===== src/rtl/fetch_pkg.sv =====
// Shared constants for the fetch/PC stage: phase bit indices, HLT encoding
// fields and the default datapath width.
package fetch_pkg;

  localparam int DEF_WIDTH = 16;

  localparam int PH_F = 0;
  localparam int PH_R = 1;
  localparam int PH_X = 2;
  localparam int PH_M = 3;
  localparam int PH_W = 4;

  localparam logic [1:0] HLT_OP = 2'b11;
  localparam logic [3:0] HLT_FN = 4'b1111;

  function automatic logic is_hlt_word(input logic [15:0] word);
    return (word[15:14] == HLT_OP) && (word[7:4] == HLT_FN);
  endfunction

endpackage


===== src/rtl/fetch_icount.sv =====
// 32-bit retired-instruction counter; wraps from all-ones to zero.
module fetch_icount (
  input  logic        clk,
  input  logic        rst,
  input  logic        inc,
  output logic [31:0] count
);

  always_ff @(posedge clk) begin
    if (rst) begin
      count <= 32'd0;
    end else if (inc) begin
      count <= count + 32'd1;
    end
  end

endmodule


===== src/rtl/fetch_unit.sv =====
// Instruction-fetch / program-counter stage driven by a one-hot phase vector.
// Optional retired-instruction counter enabled with FETCH_ICOUNT_EN.
module fetch_unit
  import fetch_pkg::*;
#(
  parameter int               WIDTH    = DEF_WIDTH,
  parameter logic [WIDTH-1:0] RESET_PC = '0
) (
  input  logic             clk,
  input  logic             rst,
  input  logic [4:0]       phase,
  output logic [WIDTH-1:0] imem_addr,
  input  logic [WIDTH-1:0] imem_rdata,
  input  logic             br_taken,
  input  logic [WIDTH-1:0] br_target,
  output logic [WIDTH-1:0] pc,
  output logic [WIDTH-1:0] ir,
  output logic             hlt,
  output logic             phase_err
`ifdef FETCH_ICOUNT_EN
  ,
  output logic [31:0]      icount
`endif
);

  logic [WIDTH-1:0] npc;
  logic             ph_illegal;
  logic             do_f;
  logic             do_w;
  logic             fetch_hlt;

  // More than one phase bit set: the cycle is discarded except for the flag.
  assign ph_illegal = (phase & (phase - 5'd1)) != 5'd0;
  assign do_f       = !ph_illegal && phase[PH_F];
  assign do_w       = !ph_illegal && phase[PH_W];
  assign fetch_hlt  = is_hlt_word(imem_rdata[15:0]);
  assign imem_addr  = pc;

  always_ff @(posedge clk) begin
    if (rst) begin
      pc        <= RESET_PC;
      ir        <= '0;
      npc       <= '0;
      hlt       <= 1'b0;
      phase_err <= 1'b0;
    end else if (ph_illegal) begin
      phase_err <= 1'b1;
    end else begin
      if (do_f) begin
        ir  <= imem_rdata;
        npc <= pc + 1'b1;
        if (fetch_hlt) begin
          hlt <= 1'b1;
        end
      end
      // A halted core keeps its PC parked on the HLT instruction.
      if (do_w && !hlt) begin
        pc <= br_taken ? br_target : npc;
      end
    end
  end

`ifdef FETCH_ICOUNT_EN
  fetch_icount u_icount (
    .clk   (clk),
    .rst   (rst),
    .inc   (do_w && !hlt),
    .count (icount)
  );
`endif

endmodule


===== config.mk =====
export PLATFORM = asap7
export DESIGN_NAME = fetch_unit
export DESIGN_NICKNAME = d
export VERILOG_FILES = /design/src/rtl/fetch_pkg.sv /design/src/rtl/fetch_icount.sv /design/src/rtl/fetch_unit.sv
export SDC_FILE = /design/constraint.sdc
export NUM_CORES = 1
export LEC_CHECK = 0
export BUFFER_PORTS_ARGS = -buffer_cell BUFx4_ASAP7_75t_R
export CORE_ASPECT_RATIO = 0.9
export CORE_MARGIN = 1
export CORE_UTILIZATION = 54
export CORNER = BC
export CTS_BUF_LIST = BUFx4_ASAP7_75t_R BUFx8_ASAP7_75t_R
export CTS_CLUSTER_DIAMETER = 30
export DETAILED_ROUTE_END_ITERATION = 10
export PLACE_DENSITY_LB_ADDON = 0.15
export SLEW_MARGIN = 0
export SYNTH_ARGS = -nofsm -noshare
export SYNTH_HDL_FRONTEND = slang
export SYNTH_HIERARCHICAL = 1
export SYNTH_MINIMUM_KEEP_SIZE = 0
export SYNTH_SLANG_ARGS = --single-unit

===== constraint.sdc =====
# times in ps, capacitances in fF
create_clock -name clk -period 197 [get_ports clk]
set_input_delay 29.55 -clock clk [delete_from_list [all_inputs] [get_ports clk]]
set_output_delay 29.55 -clock clk [all_outputs]
set_load 5 [all_outputs]

==> results of run 1 <==
==> metal layers <==
metal  GRT usage [%]  vias up
M1                 -     1135
M2             20.08     1437
M3             15.70      161
M4             4.135       54
M5             3.381        0
M6                 0        0
M7                 0        -
==> power by group <==
group          switching [mW]  total (mW)  leakage, nW  internal, mW
registers             0.00817       0.405         8.21         0.396
clock network           0.122       0.220        0.641        0.0977
logic                  0.0727       0.155         23.5        0.0819
total                   0.203       0.779         32.3         0.576
==> tightest hold or removal path: stages <==
cell,delay [ps]
BUFx2,10
BUFx4,19
AOI21x1,6
==> registers in the layout (all words and copies together), names as in the netlist <==
register,count
imem_addr,16
ir,16
hlt,1
npc,16
phase_err,1
==> worst max-delay path by stage <==
stage            startpoint      end  slack, ps  cells after the start
2_1_floorplan  imem_addr[0]  npc[14]         17                      6
3_3_place_gp   imem_addr[2]  npc[14]         20                      4
3_5_place_dp   imem_addr[2]  npc[14]         18                      4
4_1_cts        imem_addr[2]  npc[14]         22                      4
5_1_grt        imem_addr[2]  npc[14]         18                      4
6_report       imem_addr[2]  npc[14]         20                      4
==> synthesized netlist by cell type (4+ instances only) <==
cell      number
DFFHQNx1      50
INVx1         44
OA211x2       36
BUFx2         30
NAND2x1       26
NOR2x1        20
AO21x1        19
OR2x2         15
OR3x1         11
OA21x2         8
AO32x1         6
OAI21x1        5
OR4x1          5
XNOR2x2        4
==> logic make-up after synthesis <==
family,Yosys count
flops,50
fa+ha+maj,1
xor+xnor,5
buf+inv,78
compound gates,78
simple gates,86
==> timing repair <==
item / CTS / global route
hold buffers: 1 / 0
hold endpoints to repair: 2 / 0
setup buffers: 0 / 0
==> cell type report <==
cell class | count | share of cell area, %
Clock buffer | 7 | 1.675
Inverter | 44 | 4.096
Sequential cell | 50 | 31.03
Clock inverter | 1 | 0.1241
Multi-Input combinational cell | 170 | 36.58
Tap cell | 56 | 3.475
Timing Repair Buffer | 107 | 23.02
==> flow_summary.json, run 1 <==
{
  "finalHoldViolCount": 0,
  "post-place-ws_ps": 17.77,
  "skew_ps": 2.881,
  "final_common_cell": "BUFx4",
  "syn_area_um2": 36.35,
  "final_util_pct": 72.39,
  "fin_area_um2": 46.99,
  "path_delay_family": "simple AND/OR/NAND/NOR gates",
  "min_path_type": "in2reg",
  "synthAdderAreaFrac_pct": 0.3610,
  "async_flop_share_pct": 0,
  "post-place-cells": 426,
  "die_h_um": 9.783,
  "ys_ff_latch": 50,
  "synth_comb_area_leader": "compound AO/OA/AOI/OAI gates",
  "crit_fanout": 7,
  "grt_pass1_vias": 2647,
  "ys_seq_area_share_pct": 40.11,
  "num_rows": 28,
  "tightest_slew_ps": 63.41,
  "coreArea_um2": 64.91,
  "synth_xor_area_share_pct": 2.206,
  "cts_sinks": 50,
  "fp.dieW_um": 10.65,
  "start_kind": "flip-flop",
  "cts_htree_levels": 2,
  "outcome": "finished clean",
  "ir_worst_vdd_uv": 4665,
  "grtUsageTotal_pct": 8.773,
  "routed_wirelength_um": 729,
  "first_pass_iters": 2,
  "slowest_stage": "OR4x1",
  "drive_gt1_share_pct": 48.28,
  "multi_input_area_um2": 17.19,
  "top_layer": "M5",
  "fin_crit_ps": 176.9,
  "clk_latency_ps": 43,
  "area_delta_synth_final_pct": 29.28,
  "crit_chain": "OR4x1, OR3x1, OR3x1, AO32x1",
  "setup.worst_path.class": "reg2reg",
  "powerDensity_nw_per_um2": 16580,
  "route.m3.wl_um": 321,
  "timing.fmax_mhz": 5651,
  "dieArea_um2": 104.2,
  "gp_congestion": 0.5310,
  "routedWlPerCell_um": 1.676,
  "p_leak_nw": 32.32,
  "via_per_inst": 6.407,
  "total_power_mw": 0.7790,
  "portBuffers": 89,
  "yosys.area.top_type": "DFFHQNx1",
  "fin_hold_ws_ps": 10.05,
  "r2r-end": "npc[14]",
  "cp_common_cell": "OR3x1",
  "clk_pin_slew_ps": 21,
  "layout.nets": 418,
  "cts_made_buffers": 5,
  "fillerInstances": 357,
  "reg2reg_depth": 4,
  "netlist.area_leader.share_pct": 40.11,
  "seq_area_um2": 14.58,
  "setup_ws_ps": 20.05,
  "synthCells": 298,
  "diodes": 0,
  "crit_buf_inv": 0,
  "holdPathStages": 3,
  "min_delay_worst_endpoint": "npc[5]",
  "synth_compound_area_share_pct": 23.27,
  "syn-mean-instance-area_um2": 0.1220,
  "cts.repair.resized": 0,
  "hpwl_um": 562.8,
  "drc_errors": 0,
  "ctsLongestPathBuffers": 2,
  "slew_headroom_pct": 80.18,
  "min_from": "rst",
  "cap_violations": 0,
  "initial_core_util_pct": 56.00,
  "max_stage_delay_ps": 42,
  "grt_pass1_wl_mm": 1.190,
  "worst_ep_required_time_ps": 240,
  "antenna_left": 0,
  "crit_arrival_ps": 220,
  "synth_nets": 338,
  "setup_tns_ps": 0,
  "instances_no_fill": 435,
  "drv_slew": 0,
  "clockRootBuffer": "BUFx4",
  "synth_simple_gate_area_share_pct": 21.46,
  "rsz0062_at_grt": "false",
  "dr.first_iter.drc_count": 78,
  "fin_crit_sh_pct": 89.82,
  "netlist_top_cells_area": "DFFHQNx1 40%, OA211x2 12%, NAND2x1 6.3%",
  "synth_ff_type": "DFFHQNx1",
  "grt.overflow.total": 0,
  "final_cell_mix": "95 x BUFx4, 50 x DFFHQNx1, 44 x INVx1",
  "grt_max_degree": 33,
  "wl_m2_um": 288,
  "cp-end-kind": "flip-flop",
  "r2r_slack_ps": 20,
  "ios": 90,
  "routed-via-count": 2787,
  "dr_wl_m4_um": 78,
  "place_area_um2": 46.07,
  "yosys.cell_types.count": 25,
  "yosys_warnings": 32,
  "cts_tree": "done",
  "timing.rr.start": "imem_addr[2]",
  "finalSetupViolations": 0
}
No activity file was read; power rests on OpenSTA's default activity.
==> inputs of run 2 (changes only) <==
--- a/config.mk
+++ b/config.mk
@@ -5,15 +5,17 @@
 export SDC_FILE = /design/constraint.sdc
 export NUM_CORES = 1
 export LEC_CHECK = 0
+export ABC_AREA = 1
 export BUFFER_PORTS_ARGS = -buffer_cell BUFx4_ASAP7_75t_R
 export CORE_ASPECT_RATIO = 0.9
 export CORE_MARGIN = 1
-export CORE_UTILIZATION = 54
+export CORE_UTILIZATION = 55
 export CORNER = BC
 export CTS_BUF_LIST = BUFx4_ASAP7_75t_R BUFx8_ASAP7_75t_R
 export CTS_CLUSTER_DIAMETER = 30
 export DETAILED_ROUTE_END_ITERATION = 10
 export PLACE_DENSITY_LB_ADDON = 0.15
+export REMOVE_ABC_BUFFERS = 1
 export SLEW_MARGIN = 0
 export SYNTH_ARGS = -nofsm -noshare
 export SYNTH_HDL_FRONTEND = slang
==> flow_summary.json, run 2 <==
{
  "routed_wirelength_um": 728,
  "tightest_slew_ps": 63.61,
  "final_util_pct": 69.25,
  "min_path_type": "in2reg",
  "yosys_warnings": 32,
  "async_flop_share_pct": 0,
  "top_layer": "M5",
  "slew_headroom_pct": 80.12,
  "setup.worst_path.class": "reg2out",
  "min_delay_worst_endpoint": "ir[12]",
  "ir_worst_vdd_uv": 4959,
  "fin_crit_ps": 176.2,
  "ctsLongestPathBuffers": 2,
  "start_kind": "flip-flop",
  "post-synth-top-count-cell": "NOR2x1",
  "area_delta_synth_final_pct": 21.63,
  "powerDensity_nw_per_um2": 15130,
  "yosys.area.top_type": "DFFHQNx1",
  "cts_tree": "done",
  "dr_wl_m4_um": 60,
  "finalHoldViolCount": 0,
  "synth_compound_area_share_pct": 20.87,
  "synth_comb_area_leader": "simple AND/OR/NAND/NOR gates",
  "holdPathStages": 2,
  "routed-via-count": 2879,
  "layout.nets": 471,
  "outcome": "finished clean",
  "timing.rr.start": "imem_addr[0]",
  "p_leak_nw": 33.43,
  "setup_tns_ps": 0,
  "cts.repair.resized": 0,
  "netlist_top_cells_area": "DFFHQNx1 34%, NOR2x1 14%, OAI21x1 7.7%",
  "initial_core_util_pct": 56.94,
  "drive_gt1_share_pct": 35.88,
  "coreArea_um2": 74.36,
  "cp-startpoint": "imem_addr[11]",
  "fin_hold_ws_ps": 7.071,
  "worst_ep_required_time_ps": 167,
  "hpwl_um": 558.1,
  "synthAdderAreaFrac_pct": 0,
  "fin_crit_sh_pct": 89.47,
  "ios": 90,
  "rsz0062_at_grt": "false",
  "syn-mean-instance-area_um2": 0.1163,
  "fp.dieW_um": 11.25,
  "clk_pin_slew_ps": 22,
  "total_power_mw": 0.7794,
  "synth_common_cells": "66 x NOR2x1, 52 x INVx1, 50 x DFFHQNx1, 37 x NAND2x1, 28 x OAI21x1",
  "synth_simple_gate_area_share_pct": 29.06,
  "crit_arrival_ps": 147,
  "drc_errors": 0,
  "reg2reg_depth": 7,
  "r2r_slack_ps": 27,
  "final_common_cell": "BUFx4",
  "final_cell_mix": "94 x BUFx4, 66 x NOR2x1, 52 x INVx1",
  "r2r-end": "npc[15]",
  "gp_congestion": 0.5753,
  "die_h_um": 10.32,
  "synthCells": 364,
  "cts_htree_levels": 2,
  "finalSetupViolations": 0,
  "grt.overflow.total": 0,
  "first_pass_iters": 2,
  "synth_ff_type": "DFFHQNx1",
  "yosys.cell_types.count": 25,
  "grt_pass1_wl_mm": 1.207,
  "ys_seq_area_share_pct": 34.44,
  "grt_pass1_vias": 2856,
  "via_per_inst": 5.852,
  "cts_made_buffers": 5,
  "portBuffers": 89,
  "dr.first_iter.drc_count": 55,
  "dieArea_um2": 116.1,
  "grtUsageTotal_pct": 7.910,
  "timing.fmax_mhz": 5674,
  "clk_latency_ps": 44,
  "diodes": 0,
  "hold_buffers": 0,
  "route.m3.wl_um": 345,
  "post-place-ws_ps": 25.25,
  "setup_ws_ps": 20.75,
  "clockRootBuffer": "BUFx4",
  "cap_violations": 0,
  "skew_ps": 3.282,
  "synth_xor_area_share_pct": 3.065,
  "wl_m2_um": 277,
  "routedWlPerCell_um": 1.480,
  "grt_max_degree": 34,
  "drv_slew": 0,
  "num_rows": 30,
  "crit_fanout": 5,
  "postCtsSetupBuffers": 0,
  "ys_ff_latch": 50,
  "antenna_left": 0,
  "cp-end-kind": "output pin",
  "netlist.area_leader.share_pct": 34.44,
  "min_from": "rst",
  "syn_area_um2": 42.34,
  "cts_sinks": 50
}
-- run 2: worst max-delay path by stage --
stage               endpoint  slack [ps]
2_1_floorplan        npc[10]         -32
3_3_place_gp         npc[14]          28
3_5_place_dp         npc[14]          25
4_1_cts        imem_addr[11]          20
5_1_grt        imem_addr[11]          15
6_report       imem_addr[11]          21
-- run 2: power by group --
| part | internal (mW) | total (mW) | switching, mW |
|---|---|---|---|
| logic | 0.0872 | 0.177 | 0.0900 |
| registers | 0.396 | 0.410 | 0.0134 |
| clock network | 0.0674 | 0.192 | 0.125 |
| total | 0.551 | 0.779 | 0.228 |
-- run 2: cells by family (layout without fill, tap and decap cells) --
group / count (synthesis) / count (layout)
AOI/OAI and AO/OA: 83 / 83
xor gates and xnor gates: 8 / 8
buffers and inverters: 87 / 155
DFF: 50 / 50
and+or+nand+nor: 136 / 136
-- run 2: final cells by class --
cell class / instances / area (um2)
Fill cell: 445 / 22.86
Sequential cell: 50 / 14.58
Multi-Input combinational cell: 227 / 22.44
Inverter: 53 / 2.333
Tap cell: 60 / 1.750
Clock buffer: 5 / 0.5103
Timing Repair Buffer: 94 / 9.696
Clock inverter: 3 / 0.1895
-- run 2: through the flow --
stage / std cells / area, um2
CTS: 492 / 51.50
finish: 492 / 51.50
detailed placement: 484 / 50.80
global route: 492 / 51.50
floorplan: 330 / 39.35
global placement: 484 / 50.80
-- run 2: worst max-delay path, cell delays in order, from the launching register on --
cell and delay, ps:
DFFHQNx1 53, INVx1 22, BUFx4 27
-- run 2: routing by layer --
layer  vias to the layer above  track usage (%)
M2                        1458            16.44
M5                           0            3.330
M3                         124            15.23
M6                           0                0
M4                          62            3.778
M1                        1235                -
M7                           -                0
==> inputs of run 3 (changes only) <==
--- a/config.mk
+++ b/config.mk
@@ -9,7 +9,7 @@
 export BUFFER_PORTS_ARGS = -buffer_cell BUFx4_ASAP7_75t_R
 export CORE_ASPECT_RATIO = 0.9
 export CORE_MARGIN = 1
-export CORE_UTILIZATION = 55
+export CORE_UTILIZATION = 30
 export CORNER = BC
 export CTS_BUF_LIST = BUFx4_ASAP7_75t_R BUFx8_ASAP7_75t_R
 export CTS_CLUSTER_DIAMETER = 30
==> flow_summary.json, run 3 (synthesized netlist as in run 2, its figures left out) <==
{
  "outcome": "finished clean",
  "die_h_um": 13.27,
  "crit_buf_inv": 2,
  "drv_slew": 0,
  "dieArea_um2": 192.7,
  "fin_crit_sh_pct": 88.72,
  "ios": 90,
  "hpwl_um": 624.1,
  "p_leak_nw": 33.78,
  "grt_pass1_wl_mm": 1.339,
  "clkPwrFrac_pct": 27.5,
  "post-place-ws_ps": 23.87,
  "holdPathStages": 4,
  "first_pass_iters": 2,
  "fillerInstances": 736,
  "slowest_stage": "DFFHQNx1",
  "slew_headroom_pct": 77.17,
  "cp-end-kind": "output pin",
  "crit_chain": "INVx1, BUFx4",
  "fp.dieW_um": 14.52,
  "crit_arrival_ps": 145,
  "grt_pass1_vias": 2974,
  "reg2reg_depth": 7,
  "path_delay_family": "flip-flops",
  "wl_m2_um": 354,
  "initial_core_util_pct": 30.66,
  "routed_wirelength_um": 824,
  "num_rows": 41,
  "timing.rr.start": "imem_addr[0]",
  "cp-startpoint": "imem_addr[11]",
  "hold_buffers": 0,
  "grt_max_degree": 35,
  "setup.worst_path.class": "reg2out",
  "tightest_slew_ps": 73.07,
  "fin_crit_ps": 174.8,
  "antenna_left": 0,
  "setup_ws_ps": 22.22,
  "dr.first_iter.drc_count": 16,
  "layout.nets": 473,
  "area_delta_synth_final_pct": 23.90,
  "clk_pin_slew_ps": 21,
  "min_from": "imem_rdata[13]",
  "route.m3.wl_um": 355,
  "drive_gt1_share_pct": 36.18,
  "skew_ps": 2.371,
  "final_common_cell": "BUFx4",
  "min_path_type": "in2reg",
  "routed-via-count": 2896,
  "gp_congestion": 0.5186,
  "cts_sinks": 50,
  "dr_wl_m4_um": 66,
  "final_cell_mix": "95 x BUFx4, 66 x NOR2x1, 52 x INVx1",
  "power_frac_seq_pct": 50.4,
  "clk_latency_ps": 44,
  "finalHoldViolCount": 0,
  "grtUsageTotal_pct": 5.396,
  "diodes": 0,
  "internal_power_mw": 0.5821,
  "drc_errors": 0,
  "ctsLongestPathBuffers": 2,
  "clockRootBuffer": "BUFx4",
  "via_per_inst": 5.612,
  "sw_frac_of_total_pct": 28.32,
  "cts_htree_levels": 2,
  "worst_ep_required_time_ps": 167,
  "portBuffers": 89,
  "fin_hold_ws_ps": 14.80,
  "ir_worst_vdd_uv": 3742,
  "routedWlPerCell_um": 1.597,
  "power_switching_mw": 0.2300,
  "coreArea_um2": 138.1,
  "max_stage_delay_ps": 53,
  "cts_tree": "done",
  "crit_fanout": 5,
  "postCtsSetupBuffers": 0,
  "timing.fmax_mhz": 5721,
  "cts.repair.resized": 0,
  "rsz0062_at_grt": "false",
  "finalSetupViolations": 0,
  "start_kind": "flip-flop",
  "cap_violations": 0,
  "pwr-share-comb_pct": 22.1,
  "cts_made_buffers": 5,
  "grt.overflow.total": 0,
  "worstSetupPathDepth": 2,
  "powerDensity_nw_per_um2": 15480
}
[run 3: changes by cell type in the layout (fill, tap and decap cells not counted)]
| cell | before | now |
|---|---|---|
| BUFx3 | 2 | 4 |
| BUFx4 | 94 | 95 |
| BUFx8 | 0 | 1 |
| INVx2 | 3 | 2 |
| INVx3 | 1 | 0 |
[run 3: cell type report]
type                    count  area [um2]  share of cell area [%]
clock inverters             1     0.05832                  0.1112
inverters                  53       2.333                   4.447
repair buffers             96       9.871                   18.82
well taps                  82       2.391                   4.558
clock buffers               7      0.7873                   1.501
flip-flops and latches     50       14.58                   27.79
multi-input cells         227       22.44                   42.77
[run 3: per-layer routing]
layer | GRT usage [%] | vias to the layer above | part of all wire [%]
M1 | - | 1241 | -
M2 | 12.09 | 1470 | 43
M3 | 9.782 | 126 | 43
M4 | 2.431 | 59 | 8.0
M5 | 2.345 | 0 | 5.7
M6 | 0 | 0 | 0
M7 | 0 | - | 0
[run 3: tightest hold or removal path: stages]
cell	delay (ps)
BUFx4	16
NAND2x1	8
OA21x2	13
NOR2x1	6
[run 3: power groups by stage]
stage	Clock, mW	Combinational, mW	Sequential, mW
after floorplan	0	0.108	0.424
after global placement	0	0.181	0.425
after detailed placement	0	0.181	0.425
after CTS	0.231	0.182	0.409
after global routing	0.242	0.187	0.410
final	0.224	0.179	0.409
[run 3: path summary, 6_finish.rpt]
path                        end  slack [ps]
hold / removal           ir[13]          15
setup / recovery  imem_addr[11]          22
hold reg to reg             hlt          40
setup reg to reg        npc[15]          27
[run 3: through the flow]
step | std cells | setup TNS, ps | utilization [%] | power [mW] | cell area [um2]
3_3_place_gp | 508 | 0 | 37.38 | 0.6060 | 51.61
2_1_floorplan | 330 | -272.0 | - | 0.5314 | 39.35
4_1_cts | 516 | 0 | 37.99 | 0.8219 | 52.46
3_5_place_dp | 508 | 0 | 37.38 | 0.6060 | 51.61
6_report | 516 | 0 | 37.99 | 0.8121 | 52.46
5_1_grt | 516 | 0 | 37.99 | 0.8393 | 52.46
